--- src/rtl/sync_fifo_pkg.sv ---
// Shared defaults for the sync FIFO drain block and its output buffer.
package sync_fifo_pkg;

  localparam int DATA_W_DEF    = 4;
  localparam int BUF_DEPTH_DEF = 3;
  localparam int DRAIN_CNT_W   = 16;

  // Modulo increment for pointers into buffers whose depth need not be a power of two.
  function automatic int unsigned wrap_inc(input int unsigned ptr, input int unsigned depth);
    return (ptr == depth - 1) ? 0 : ptr + 1;
  endfunction

endpackage

--- src/rtl/sync_fifo_drain_if.sv ---
// FIFO-side read handshake and downstream valid/ready bundle of the drain block.
interface sync_fifo_drain_if
  import sync_fifo_pkg::*;
#(
  parameter int DATA_W = DATA_W_DEF
) ();

  logic              fifo_rd_en;
  logic              fifo_empty;
  logic [DATA_W-1:0] fifo_data;
  logic [DATA_W-1:0] out_data;
  logic              out_valid;
  logic              out_ready;

  modport master (
    output fifo_rd_en,
    input  fifo_empty,
    input  fifo_data,
    output out_data,
    output out_valid,
    input  out_ready
  );

  modport slave (
    input  fifo_rd_en,
    output fifo_empty,
    output fifo_data,
    input  out_data,
    input  out_valid,
    output out_ready
  );

endinterface

--- src/rtl/drain_buf.sv ---
// Small circular output buffer: cleared storage, head/tail pointers with modulo wrap, occupancy count.
module drain_buf
  import sync_fifo_pkg::*;
#(
  parameter int DATA_W    = DATA_W_DEF,
  parameter int BUF_DEPTH = BUF_DEPTH_DEF,
  localparam int PTR_W    = $clog2(BUF_DEPTH),
  localparam int CNT_W    = $clog2(BUF_DEPTH + 1)
) (
  input  logic              clk,
  input  logic              rst_a,
  input  logic              wr_en,
  input  logic [DATA_W-1:0] wr_data,
  input  logic              pop,
  output logic [DATA_W-1:0] head_data,
  output logic [CNT_W-1:0]  occ
);

  logic [DATA_W-1:0] mem_reg [BUF_DEPTH];
  logic [PTR_W-1:0]  head_reg, tail_reg;
  logic [CNT_W-1:0]  occ_reg;
  logic              do_pop;

  assign do_pop    = pop && (occ_reg != '0);
  assign head_data = mem_reg[head_reg];
  assign occ       = occ_reg;

  always_ff @(posedge clk or posedge rst_a) begin
    if (rst_a) begin
      for (int i = 0; i < BUF_DEPTH; i++) mem_reg[i] <= '0;
    end else if (wr_en) begin
      mem_reg[tail_reg] <= wr_data;
    end
  end

  always_ff @(posedge clk or posedge rst_a) begin
    if (rst_a) begin
      head_reg <= '0;
      tail_reg <= '0;
      occ_reg  <= '0;
    end else begin
      if (wr_en)  tail_reg <= PTR_W'(wrap_inc(32'(tail_reg), BUF_DEPTH));
      if (do_pop) head_reg <= PTR_W'(wrap_inc(32'(head_reg), BUF_DEPTH));
      // Capture and pop in the same cycle leave the count unchanged.
      case ({wr_en, do_pop})
        2'b10:   occ_reg <= occ_reg + CNT_W'(1);
        2'b01:   occ_reg <= occ_reg - CNT_W'(1);
        default: occ_reg <= occ_reg;
      endcase
    end
  end

endmodule

--- src/rtl/sync_fifo_drain.sv ---
// Drains a registered-read sync FIFO into a small output buffer with valid/ready output.
// Optional pop counter output drain_cnt when SYNC_FIFO_DRAIN_STATS_EN is defined.
module sync_fifo_drain
  import sync_fifo_pkg::*;
#(
  parameter int DATA_W    = DATA_W_DEF,
  parameter int BUF_DEPTH = BUF_DEPTH_DEF
) (
  input  logic                   clk,
  input  logic                   rst_a,
  input  logic                   en,
  sync_fifo_drain_if.master      bus
`ifdef SYNC_FIFO_DRAIN_STATS_EN
  ,
  output logic [DRAIN_CNT_W-1:0] drain_cnt
`endif
);

  localparam int CNT_W = $clog2(BUF_DEPTH + 1);

  logic              inflight_reg;
  logic [CNT_W-1:0]  occ;
  logic [CNT_W:0]    committed;
  logic              rd_en;
  logic              out_valid;
  logic              pop;
  logic [DATA_W-1:0] head_data;

  // Every issued read owns a buffer slot, so the buffer can never overflow.
  assign committed = {1'b0, occ} + {{CNT_W{1'b0}}, inflight_reg};
  assign rd_en     = !rst_a && en && !bus.fifo_empty && (committed < (CNT_W+1)'(BUF_DEPTH));
  assign out_valid = (occ != '0);
  assign pop       = out_valid && bus.out_ready;

  assign bus.fifo_rd_en = rd_en;
  assign bus.out_valid  = out_valid;
  assign bus.out_data   = head_data;

  always_ff @(posedge clk or posedge rst_a) begin
    if (rst_a) inflight_reg <= 1'b0;
    else       inflight_reg <= rd_en;
  end

  drain_buf #(
    .DATA_W    (DATA_W),
    .BUF_DEPTH (BUF_DEPTH)
  ) u_buf (
    .clk       (clk),
    .rst_a     (rst_a),
    .wr_en     (inflight_reg),
    .wr_data   (bus.fifo_data),
    .pop       (pop),
    .head_data (head_data),
    .occ       (occ)
  );

`ifdef SYNC_FIFO_DRAIN_STATS_EN
  logic [DRAIN_CNT_W-1:0] drain_cnt_reg;

  always_ff @(posedge clk or posedge rst_a) begin
    if (rst_a)    drain_cnt_reg <= '0;
    else if (pop) drain_cnt_reg <= drain_cnt_reg + DRAIN_CNT_W'(1);
  end

  assign drain_cnt = drain_cnt_reg;
`endif

endmodule

--- src/flat_wrapper.sv ---
// flat-port wrapper written by rule: the top's interface ports become plain ports
module sync_fifo_drain_flat import sync_fifo_pkg::*;
#(
  parameter int DATA_W    = DATA_W_DEF,
  parameter int BUF_DEPTH = BUF_DEPTH_DEF
)
  (clk, rst_a, en, bus_fifo_rd_en, bus_fifo_empty, bus_fifo_data, bus_out_data, bus_out_valid, bus_out_ready);
  sync_fifo_drain_if #(.DATA_W(DATA_W)) bus_i ();
  input  logic clk;
  input  logic rst_a;
  input  logic en;
  output wire logic [$bits(bus_i.fifo_rd_en)-1:0] bus_fifo_rd_en;
  input wire logic [$bits(bus_i.fifo_empty)-1:0] bus_fifo_empty;
  input wire logic [$bits(bus_i.fifo_data)-1:0] bus_fifo_data;
  output wire logic [$bits(bus_i.out_data)-1:0] bus_out_data;
  output wire logic [$bits(bus_i.out_valid)-1:0] bus_out_valid;
  input wire logic [$bits(bus_i.out_ready)-1:0] bus_out_ready;
  assign bus_fifo_rd_en = bus_i.fifo_rd_en;
  assign bus_i.fifo_empty = bus_fifo_empty;
  assign bus_i.fifo_data = bus_fifo_data;
  assign bus_out_data = bus_i.out_data;
  assign bus_out_valid = bus_i.out_valid;
  assign bus_i.out_ready = bus_out_ready;
  sync_fifo_drain #(.DATA_W(DATA_W), .BUF_DEPTH(BUF_DEPTH)) u_core (.clk(clk), .rst_a(rst_a), .en(en), .bus(bus_i));
endmodule
--- config.mk ---
export PLATFORM = ihp-sg13g2
export DESIGN_NAME = sync_fifo_drain_flat
export DESIGN_NICKNAME = d
export VERILOG_FILES = /design/src/rtl/sync_fifo_pkg.sv /design/src/rtl/sync_fifo_drain_if.sv /design/src/rtl/drain_buf.sv /design/src/rtl/sync_fifo_drain.sv /design/src/flat_wrapper.sv
export SDC_FILE = /design/constraint.sdc
export NUM_CORES = 1
export LEC_CHECK = 0
export BUFFER_PORTS_ARGS = -buffer_cell sg13g2_buf_4
export CAP_MARGIN = 0
export CORE_MARGIN = 20
export CORE_UTILIZATION = 30
export CTS_CLUSTER_SIZE = 8
export DETAILED_ROUTE_END_ITERATION = 8
export SLEW_MARGIN = 10
export SYNTH_ARGS = -nofsm -noshare
export SYNTH_HDL_FRONTEND = slang
export SYNTH_SLANG_ARGS = --single-unit
--- constraint.sdc ---
create_clock -name clk -period 1.5 [get_ports clk]
set_input_delay 0.15 -clock clk [delete_from_list [all_inputs] [get_ports clk]]
set_output_delay 0.15 -clock clk [all_outputs]
set_load 0.01 [all_outputs]
== Yosys cells after proc, flatten, opt, wreduce, memory -nomap -nowiden ==
Cells that the tools add are included.

* Output and inout bits: 6
* Logic and storage cells: 41
* Register bits: 19
* Bits of input ports: 9

* $add $sub $neg: 5
* Bitwise operators: 2
* Reduce and logical (&&, ||, !) cells: 10
* Magnitude comparators: 4
* Equal/unequal tests: 4
* Multiplexer cells: 9

{| class="wikitable"
|+ Operators by type and width
! operator !! number
|-
| bitwise mux 12 bit || 1
|-
| two-way mux 4 bit || 3
|-
| binary-select mux 4 bit (select 2 bit) || 1
|-
| demux 4 bit (select 2 bit) || 1
|-
| adder 2 x 1 -> 2 bit, second input constant || 3
|-
| equality test 2 bit, second input constant || 3
|-
| greater-or-equal comparator 3 bit, second input constant || 2
|-
| logical AND 1 bit || 6
|-
| NOT 2 -> 3 bit || 2
|-
| two-way mux 2 bit || 2
|-
| case mux 2 bit (2 select lines) || 1
|-
| nonzero test 2 bit || 2
|-
| adder 2 x 1 -> 3 bit || 1
|-
| < comparator 3 x 1 -> 1 bit, second input constant || 1
|-
| < comparator 3 x 2 -> 1 bit, second input constant || 1
|-
| equality test 2 x 1 -> 1 bit, second input constant || 1
|-
| zero test 1 bit || 2
|-
| subtractor 2 x 1 -> 2 bit, second input constant || 1
|}

== Logic depth before layout (Yosys ltp) ==
Gate-level depths: netlist of run 1.

* Depth after elaboration: 6
* Depth in mapped cells: 4

== By module ==
Synthesis of run 1 repeated with hierarchy kept, for this count alone.

* Cell total of the unflattened synthesis: 79
* Area total of the unflattened synthesis: 1,622.1 µm²

{| class="wikitable"
|+ Modules (own cells, without submodules)
! module !! times used !! cells each !! area each (µm²) !! seq. area each (µm²)
|-
| drain_buf || 1 || 71 || 1,513.2 || 881.8
|-
| sync_fifo_drain || 1 || 8 || 108.9 || 49.0
|}

== Least setup slack after synthesis of run 1 ==
OpenSTA, ideal clock, no wires.

* Path type: register to register
* From: register u_core.inflight_reg
* To: register u_core.u_buf.mem_reg[10] (netlist name)
* Buffers on the path: 0
* Cell stages (with the launch flop): 4
* Data arrival time: 0.698 ns
* Period minus slack after synthesis: 0.819 ns
* Path slack: 0.681 ns
* Cell sequence: dfrbpq_1 > nor2b_2 > nor2b_2 > mux2_1

{| class="wikitable"
|+ RTL lines
! element !! RTL line !! source
|-
| start: declaration || sync_fifo_drain.sv:21 || <nowiki>logic inflight_reg;</nowiki>
|-
| start signal: assignment || sync_fifo_drain.sv:41 || <nowiki>else inflight_reg <= rd_en;</nowiki>
|-
| end signal: indexed assignment || drain_buf.sv:32 || <nowiki>mem_reg[tail_reg] <= wr_data;</nowiki>
|-
| end: declaration || drain_buf.sv:19 || <nowiki>logic [DATA_W-1:0] mem_reg [BUF_DEPTH];</nowiki>
|}

== Final worst setup path of run 1 ==
* From: register u_core.u_buf.head_reg[0]
* To: output port bus_out_data[0]

* Cells in the longest elaborated chain, start to end: 4

{| class="wikitable"
|+ RTL lines
! element !! RTL line !! source
|-
| start: declaration || drain_buf.sv:20 || <nowiki>logic [PTR_W-1:0] head_reg, tail_reg;</nowiki>
|-
| start signal: assignment || drain_buf.sv:43 || <nowiki>if (do_pop) head_reg <= PTR_W'(wrap_inc(32'(head_reg), BUF_DEPTH));</nowiki>
|-
| NOT 2 -> 3 bit (not written as such) || drain_buf.sv:25 || <nowiki>assign head_data = mem_reg[head_reg];</nowiki>
|-
| binary-select mux 4 bit (select 2 bit) || drain_buf.sv:25 ||
|-
| two-way mux 4 bit (not written as such) (2 in a row) || drain_buf.sv:25 ||
|-
| end: declaration || flat_wrapper.sv:15 || <nowiki>output wire logic [$bits(bus_i.out_data)-1:0] bus_out_data;</nowiki>
|}

No other way between the ends. The select of a mux whose other input is x is not followed.

==> run_results.csv, run 1 <==
group,metric,value,unit
outcome,outcome,"finished, final reports clean",
detailed_routing,top_layer,"Metal4",
clock_tree,cts_setup_buffers,0,
sta,setup_tns,0,ns
logic_synthesis,synth_top_area_share,58.9,%
logic_synthesis,synth_comb_area_leader,"simple AND/OR/NAND/NOR gates",
clock_tree,clk-insertion-delay-late,0.19,ns
floorplanning,die-area,12700,um2
min_path,hold_depth,2,
logic_synthesis,yosysUniqueCellTypes,21,
clock_tree,ctsHoldBuffers,0,
global_route,grt_overflow,0,
logic_synthesis,synth-seq-area-share,58.9,%
floorplanning,start_util,32.3,%
sta,fmax,955,MHz
pwr,p_leak,198,nW
detailed_routing,wirelength,2470,um
clock_tree,numCtsBuffers,5,
worst_setup_path,crit_arrival,0.90,ns
logic_synthesis,synth_xor_area_share,0.918,%
clock_tree,ctsResizeCount,0,
sta,min_period,1.05,ns
floorplanning,die_w,113,um
sta,final-max-slew-violation-count,0,
layout,nets,109,
worst_setup_path,cp-start-kind,"flip-flop",
clock_tree,h-tree-depth,2,
logic_synthesis,yosys-top-cells-count,"19 x dfrbpq_1, 12 x mux2_1, 8 x o21ai_1",
min_path,whs_endpoint,"u_core.inflight_reg",
worst_setup_path,worstRegToRegCells,3,
global_route,antenna_found_initial,0,
placed_design,gp_congestion,0.510,
detailed_routing,drt-initial-drc-count,20,
layout,area_growth,18.6,%
min_path,hp-start,"en",
worst_setup_path,rrSetupSlack,0.58,ns
min_path,hp-class,"in2reg",
worst_setup_path,cpMaxStageDelayCell,"dfrbpq_1",
worst_setup_path,end_kind,"output pin",
pwr,ir_worst_vdd,0.00840,V
sta,setup_viol,0,
worst_setup_path,cp_max_fo,8,
clock_tree,cts.path.max_buffers,2,
worst_setup_path,path_buf_inv,2,
logic_synthesis,synth_area_leaders,"dfrbpq_1 59%, mux2_1 14%, o21ai_1 4.6%",
logic_synthesis,synthMuxAreaShare,13.8,%
worst_setup_path,cpPeakStageDelay,0.21,ns
clock_tree,clkTransAtPathRegs,0.04,ns
floorplanning,fp-row-count,18,
worst_setup_path,worstPathRequired,1.35,ns
job,max_cap_violations,0,
worst_setup_path,rr_startpoint,"u_core.inflight_reg",
sta,tightestPinTransition,0.283,ns
clock_tree,tritoncts,"built",
worst_setup_path,r2r-end,"u_core.u_buf.mem_reg[11]",
detailed_routing,postRouteAntennaNets,0,
sta,holdWs,0.126,ns
floorplanning,ios,15,
logic_synthesis,yosysTopAreaCell,"dfrbpq_1",
sta,grt_setup_unrepaired,"no",
logic_synthesis,syn_area_per_cell,20.5,um2
logic_synthesis,synthSimpleGateAreaFrac,14.4,%
floorplanning,die_y,113,um
sta,fin_worst_skew,0.00129,ns
layout,largest_reg_flops,12,
global_route,grt.total_usage,3.14,%
floorplanning,core-area,4900,um2
pwr,powerDensity,920,nW/um2
layout,final-instance-count-excl-fill,99,
detailed_routing,drc,0,
global_route,grt_pass1_wl,3940,um
pwr,totalPowerFinal,1.72,mW
layout,drive_gt1_share,22.2,%
logic_synthesis,yosysMostFrequentCell,"dfrbpq_1",
detailed_routing,via_count,573,
placed_design,portBuffers,14,
sta,drv_fanout,0,
logic_synthesis,synthCells,77,
worst_setup_path,worstPathCellList,"buf_1 -> nor2b_1 -> a21oi_1 -> o21ai_1 -> buf_4",
logic_synthesis,yosysWarnings,1,
clock_tree,clock-root-buffer,"buf_4",
sta,hold_viol,0,
clock_tree,clock_sinks,19,
detailed_routing,viasPerCell,5.79,
placed_design,dp_hpwl,1950,um
logic_synthesis,synthFlopType,"dfrbpq_1",
detailed_routing,drt-metal2-wl,1320,um
sta,finalCritPeriodShare,69.8,%
placed_design,dpl.cell_count,93,
detailed_routing,wl_metal4,18,um
floorplanning,taps,0,
logic_synthesis,synth-seq-cells,19,
worst_setup_path,path_class,"reg2out",
layout,insertedDiodeCount,0,
detailed_routing,wl_per_cell,25.0,um
detailed_routing,wl_metal3,1130,um
worst_setup_path,crit_path_start,"u_core.u_buf.head_reg[0]",
logic_synthesis,synth_nets,86,
logic_synthesis,synth_compound_area_share,9.99,%
global_route,grt_max_degree,9,
logic_synthesis,syn_area,1580,um2
detailed_routing,dr.pass1.iters,4,
global_route,grt_pass1_vias,606,
sta,maxSlewHeadroom,88.7,%
worst_setup_path,critical_path.top_delay_family,"buffers and inverters",
worst max path at each step:
stage                                     endpoint  depth (start not counted)  slack (ns)
after global placement     u_core.u_buf.mem_reg[8]                          3        0.61
after detailed placement   u_core.u_buf.mem_reg[9]                          3        0.58
after CTS                          bus_out_data[0]                          5        0.44
after floorplan           u_core.u_buf.mem_reg[10]                          3        0.68
final                              bus_out_data[0]                          5        0.45
after global routing               bus_out_data[3]                          4        0.36
routing by layer:
layer / up-vias / track usage [%]
Metal1: 328 / -
Metal5: - / 0
Metal4: 0 / 0
Metal3: 2 / 5.16
Metal2: 243 / 7.74
metrics by stage:
| stage | util, % | setup WS [ns] | area, um2 |
|---|---|---|---|
| 3_3_place_gp | 36.7 | 0.612 | 1800 |
| 5_1_grt | 38.3 | 0.362 | 1870 |
| 4_1_cts | 38.3 | 0.437 | 1870 |
| 2_1_floorplan | - | 0.681 | 1580 |
| 6_report | 38.3 | 0.453 | 1870 |
| 3_5_place_dp | 36.7 | 0.578 | 1800 |
cells in the final DEF (no fill, tap or decap), drive strengths merged:
cell,count
a221oi,1
buf,23
nand2b,2
dfrbpq,19
nand3b,2
nor2,2
or2,1
xnor2,1
nand2,5
inv,4
a21o,2
and2,1
nor3,1
a21oi,5
nor2b,9
and3,1
o21ai,8
mux2,12
worst register-to-register path, stage by stage (launching register included):
cell and delay (ns):
dfrbpq_1 0.25, nor2b_2 0.16, nor2b_2 0.20, mux2_1 0.19
power breakdown:
group          total, mW  internal, mW  switching [mW]
registers           1.05         0.966          0.0810
clock network      0.234         0.124           0.109
logic              0.443         0.273           0.170
final cells by class:
| class | count | area (um2) |
|---|---|---|
| Fill cell | 311 | 3020 |
| Inverter | 3 | 16.3 |
| Clock buffer | 5 | 72.6 |
| Timing Repair Buffer | 18 | 232 |
| Clock inverter | 1 | 5.44 |
| Multi-Input combinational cell | 53 | 617 |
| Sequential cell | 19 | 931 |
logic make-up after synthesis:
logic type,count (synthesis)
compound gates,16
xor+xnor,1
buf+inv,5
flops,19
mux,12
simple gates,24
Power figures use the tool's default switching activity.
==> run 2: changes to the inputs <==
- clock period: 1.5 -> 1.1 ns (I/O delays scaled with it)
==> run_results.csv, run 2 (synthesized netlist as in run 1, its figures left out) <==
group,metric,value,unit
sta,hold_viol,0,
clock_tree,clock_sinks,19,
outcome,outcome,"finished, final reports clean",
sta,final.setup.worst_slack,0.0959,ns
placed_design,gp_congestion,0.509,
layout,area_growth,18.8,%
layout,nets,109,
worst_setup_path,crit_arrival,0.89,ns
sta,grt_setup_unrepaired,"no",
sta,holdWs,0.0894,ns
detailed_routing,drc,0,
placed_design,placed_area,1800,um2
layout,insertedDiodeCount,0,
sta,setup_tns,0,ns
sta,setup_viol,0,
worst_setup_path,cpPeakStageDelay,0.23,ns
detailed_routing,drt-initial-drc-count,26,
floorplanning,die_y,113,um
layout,num-fill-cells,322,
sta,drv_fanout,0,
layout,final_cell_mix,"19 x buf_4, 19 x dfrbpq_1, 12 x mux2_1",
layout,finalInstanceArea,1880,um2
floorplanning,taps,0,
detailed_routing,wl_per_cell,26.5,um
pwr,totalPowerFinal,2.38,mW
placed_design,dp_hpwl,2000,um
placed_design,dp_slack,0.237,ns
floorplanning,fp-row-count,18,
global_route,grt_max_degree,9,
sta,fmax,996,MHz
placed_design,portBuffers,14,
pwr,p_leak,196,nW
global_route,grt_overflow,0,
floorplanning,ios,15,
detailed_routing,viasPerCell,5.76,
detailed_routing,wirelength,2630,um
worst_setup_path,worstPathRequired,0.99,ns
worst_setup_path,path_buf_inv,2,
layout,final_util,38.3,%
pwr,powerDensity,1270,nW/um2
pwr,ir_worst_vdd,0.00497,V
clock_tree,tritoncts,"built",
placed_design,dpl.cell_count,93,
worst_setup_path,cp-start-kind,"flip-flop",
clock_tree,h-tree-depth,2,
clock_tree,clock-root-buffer,"buf_4",
sta,final-max-slew-violation-count,0,
global_route,grt_pass1_wl,4270,um
detailed_routing,via_count,570,
clock_tree,clkTransAtPathRegs,0.04,ns
job,max_cap_violations,0,
global_route,grt_pass1_vias,642,
sta,fin_worst_skew,0.00314,ns
floorplanning,die_w,113,um
clock_tree,cts.path.max_buffers,2,
worst_setup_path,path_class,"reg2out",
clock_tree,clk-insertion-delay-late,0.19,ns
worst_setup_path,worstPathCellList,"buf_2 -> a21oi_1 -> o21ai_1 -> buf_4",
worst_setup_path,critical_path.top_delay_family,"buffers and inverters",
clock_tree,numCtsBuffers,5,
sta,finalCritPeriodShare,91.3,%
sta,min_period,1.00,ns
min_path,hp-class,"in2reg",
worst_setup_path,end_kind,"output pin",
global_route,grt.total_usage,3.29,%
sta,maxSlewHeadroom,89.4,%
layout,final-instance-count-excl-fill,99,
floorplanning,die-area,12700,um2
floorplanning,start_util,32.3,%
layout,largest_reg_flops,12,
worst_setup_path,cp_max_fo,8,
detailed_routing,postRouteAntennaNets,0,
global_route,antenna_found_initial,0,
detailed_routing,dr.pass1.iters,4,
sta,tightestPinTransition,0.266,ns
worst_setup_path,cpMaxStageDelayCell,"dfrbpq_1",
layout,drive_gt1_share,24.2,%
floorplanning,core-area,4900,um2
[run 2: power by group]
group / switching, mW / total [mW] / internal [mW]
registers: 0.114 / 1.43 / 1.32
clock network: 0.159 / 0.329 / 0.170
logic: 0.241 / 0.618 / 0.376
total: 0.515 / 2.38 / 1.86
[run 2: area by class of cell]
type,count,area [um2],area share (%)
clock buffers,5,72.6,3.86
multi-input cells,53,617,32.9
inverters,3,16.3,0.870
clock inverters,1,5.44,0.290
repair buffers,18,236,12.6
flip-flops and latches,19,931,49.6
[run 2: layer usage]
layer	share of wire (%)	wire [um]	vias to the layer above	global-route usage, %
Metal5	0	0	-	0
Metal4	0	0	0	0
Metal3	43	1140	0	5.34
Metal2	57	1490	246	8.16
Metal1	-	-	324	-
[run 2: worst reg2reg max path, stage by stage, from the launching register on]
cell,delay (ns)
dfrbpq_1,0.25
nor2b_2,0.16
nor2b_2,0.18
mux2_1,0.18
[run 2: worst paths after layout]
kind | cells past startpoint | from | slack (ns) | to
worst max-delay path | 4 | u_core.u_buf.head_reg[0] | 0.1 | bus_out_data[1]
worst min register to register | 1 | u_core.u_buf.mem_reg[10] | 0.32 | u_core.u_buf.mem_reg[10]
worst min-delay path | 2 | en | 0.09 | u_core.inflight_reg
min in group asynchronous | 2 | rst_a | 0.24 | u_core.u_buf.mem_reg[6]
worst max register to register | 3 | u_core.inflight_reg | 0.22 | u_core.u_buf.mem_reg[9]
max in group asynchronous | 3 | rst_a | 0.59 | u_core.u_buf.head_reg[1]
[run 2: what timing repair did]
| item | in CTS | in global routing |
|---|---|---|
| hold buffers | 0 | 0 |
| setup buffers | 0 | 0 |
| resized for setup | 0 | 1 |
| setup endpoints to repair | 0 | 3 |
==> run 3: changes to the inputs <==
- RECOVER_POWER: unset -> 50
- clock period: 1.1 -> 0.9 ns (I/O delays scaled with it)
==> run_results.csv, run 3 (synthesized netlist as in run 1, its figures left out) <==
group,metric,value,unit
pwr,switchingPower,0.639,mW
floorplanning,die_y,113,um
sta,hold_viol,0,
worst_setup_path,cpPeakStageDelay,0.20,ns
pwr,p_clk_share,13.1,%
sta,finalCritPeriodShare,99.1,%
clock_tree,clk-insertion-delay-late,0.18,ns
placed_design,dp_hpwl,2030,um
global_route,use_metal3,5.02,%
floorplanning,start_util,32.3,%
clock_tree,cts.path.max_buffers,2,
pwr,totalPowerFinal,2.99,mW
detailed_routing,wl_metal4,12,um
clock_tree,h-tree-depth,2,
floorplanning,core-area,4900,um2
detailed_routing,drt-metal2-wl,1480,um
detailed_routing,dr.pass1.iters,4,
pwr,internal-power,2.35,mW
pwr,p_sw_share,21.4,%
sta,final-max-slew-violation-count,0,
worst_setup_path,cp_max_fo,5,
sta,grt_setup_unrepaired,"yes",
layout,nets,116,
sta,fin_worst_skew,0.00294,ns
worst_setup_path,path_class,"reg2out",
global_route,grt_pass1_vias,669,
floorplanning,die-area,12700,um2
clock_tree,tritoncts,"built",
detailed_routing,wirelength,2610,um
pwr,pwr-share-seq,58.4,%
detailed_routing,postRouteAntennaNets,0,
floorplanning,die_w,113,um
outcome,outcome,"finished, final reports clean",
global_route,use_metal2,8.05,%
sta,min_period,0.892,ns
min_path,hp-class,"in2reg",
detailed_routing,drt-initial-drc-count,34,
layout,largest_reg_flops,12,
worst_setup_path,worstPathRequired,0.81,ns
floorplanning,taps,0,
sta,drv_fanout,0,
detailed_routing,wl_per_cell,24.6,um
detailed_routing,viasPerCell,5.80,
global_route,use_metal4,0,%
global_route,grt_max_degree,9,
worst_setup_path,worstPathCellList,"buf_8 -> o21ai_1 -> and3_1 -> buf_4",
clock_tree,numCtsBuffers,5,
detailed_routing,via_count,615,
global_route,grt.total_usage,3.17,%
sta,setup_viol,0,
pwr,powerDensity,1510,nW/um2
pwr,p_comb_share,28.5,%
worst_setup_path,crit_arrival,0.80,ns
layout,ff_latch_area,934,um2
sta,tightestPinTransition,0.181,ns
global_route,grt_pass1_wl,4230,um
global_route,antenna_found_initial,0,
layout,final_cell_mix,"18 x buf_4, 17 x dfrbpq_1, 12 x mux2_1",
worst_setup_path,cp-start-kind,"flip-flop",
sta,maxSlewHeadroom,92.8,%
layout,num-fill-cells,306,
floorplanning,fp-row-count,18,
worst_setup_path,cpMaxStageDelayCell,"dfrbpq_2",
placed_design,portBuffers,14,
global_route,grt_overflow,0,
sta,holdWs,0.103,ns
floorplanning,ios,15,
pwr,ir_worst_vdd,0.00632,V
layout,insertedDiodeCount,0,
clock_tree,clock-root-buffer,"buf_4",
clock_tree,clkTransAtPathRegs,0.04,ns
job,max_cap_violations,0,
layout,multi_input_area,630,um2
clock_tree,clock_sinks,19,
layout,area_growth,25.0,%
global_route,busiest_layer,"Metal2",
layout,final_common_cell,"buf_4",
layout,drive_gt1_share,27.4,%
detailed_routing,wl_metal3,1110,um
placed_design,gp_congestion,0.509,
detailed_routing,drc,0,
clock_tree,ctsHoldBuffers,0,
sta,fmax,1120,MHz
worst_setup_path,end_kind,"output pin",
pwr,p_leak,194,nW
run 3: cell types whose count changed in the layout (fill, tap and decap cells not counted), moves of 2 or more:
cell      before  now
buf_1          2    8
buf_8          0    2
dfrbpq_1      19   17
dfrbpq_2       0    2
nor2b_2        2    4
nor2b_1        7    5
run 3: area by class of cell:
cell class              instances  area share, %
clock inverters                 1          0.275
inverters                       3          0.826
multi-input cells              53           31.9
repair buffers                 25           16.1
clock buffers                   5           3.67
flip-flops and latches         19           47.3
run 3: power by group through the flow:
stage	clock, mW	sequential, mW	combinational [mW]
floorplan	0	1.71	0.480
global placement	0	1.76	0.777
detailed placement	0	1.77	0.800
CTS	0.400	1.75	0.858
global route	0.435	1.78	0.941
finish	0.391	1.75	0.853
run 3: worst paths after layout:
check                                              from                  endpoint  slack [ns]  cells after the start
worst max-delay path                u_core.inflight_reg            bus_fifo_rd_en       0.008                      4
worst min-delay path                   bus_fifo_data[3]   u_core.u_buf.mem_reg[7]        0.10                      2
worst max register to register      u_core.inflight_reg   u_core.u_buf.mem_reg[9]        0.07                      3
worst min register to register  u_core.u_buf.mem_reg[8]   u_core.u_buf.mem_reg[8]        0.32                      1
max in group asynchronous                         rst_a   u_core.u_buf.mem_reg[4]        0.30                      3
min in group asynchronous                         rst_a  u_core.u_buf.mem_reg[10]        0.39                      2
run 3: what timing repair did:
action,4_1_cts,5_1_grt
pin swaps,3,1
setup buffers,3,1
resized for setup,7,1
setup endpoints to repair,5,5
run 3: stage by stage:
step / setup slack, ns / instance area (um2) / std cells / utilization, % / setup TNS [ns]
after CTS: 0.00119 / 1970 / 105 / 40.1 / 0
after detailed placement: 0.0878 / 1840 / 96 / 37.5 / 0
after global routing: -0.0700 / 1980 / 106 / 40.3 / -0.253
final: 0.00795 / 1980 / 106 / 40.3 / 0
after floorplan: 0.0808 / 1580 / 77 / - / 0
after global placement: 0.132 / 1840 / 96 / 37.5 / 0
run 3: layer usage:
| metal | share of wire, % | up-vias |
|---|---|---|
| Metal5 | 0 | - |
| Metal4 | 0.46 | 0 |
| Metal3 | 43 | 4 |
| Metal2 | 57 | 268 |
| Metal1 | - | 343 |
run 3: worst max-delay path: cells and delay by family, from the launching register on:
kind	cells	cell delay, ns
AND/OR/NAND/NOR	1	0.15
flip-flops	1	0.20
buffers and inverters	2	0.18
AO/OA/AOI/OAI	1	0.09
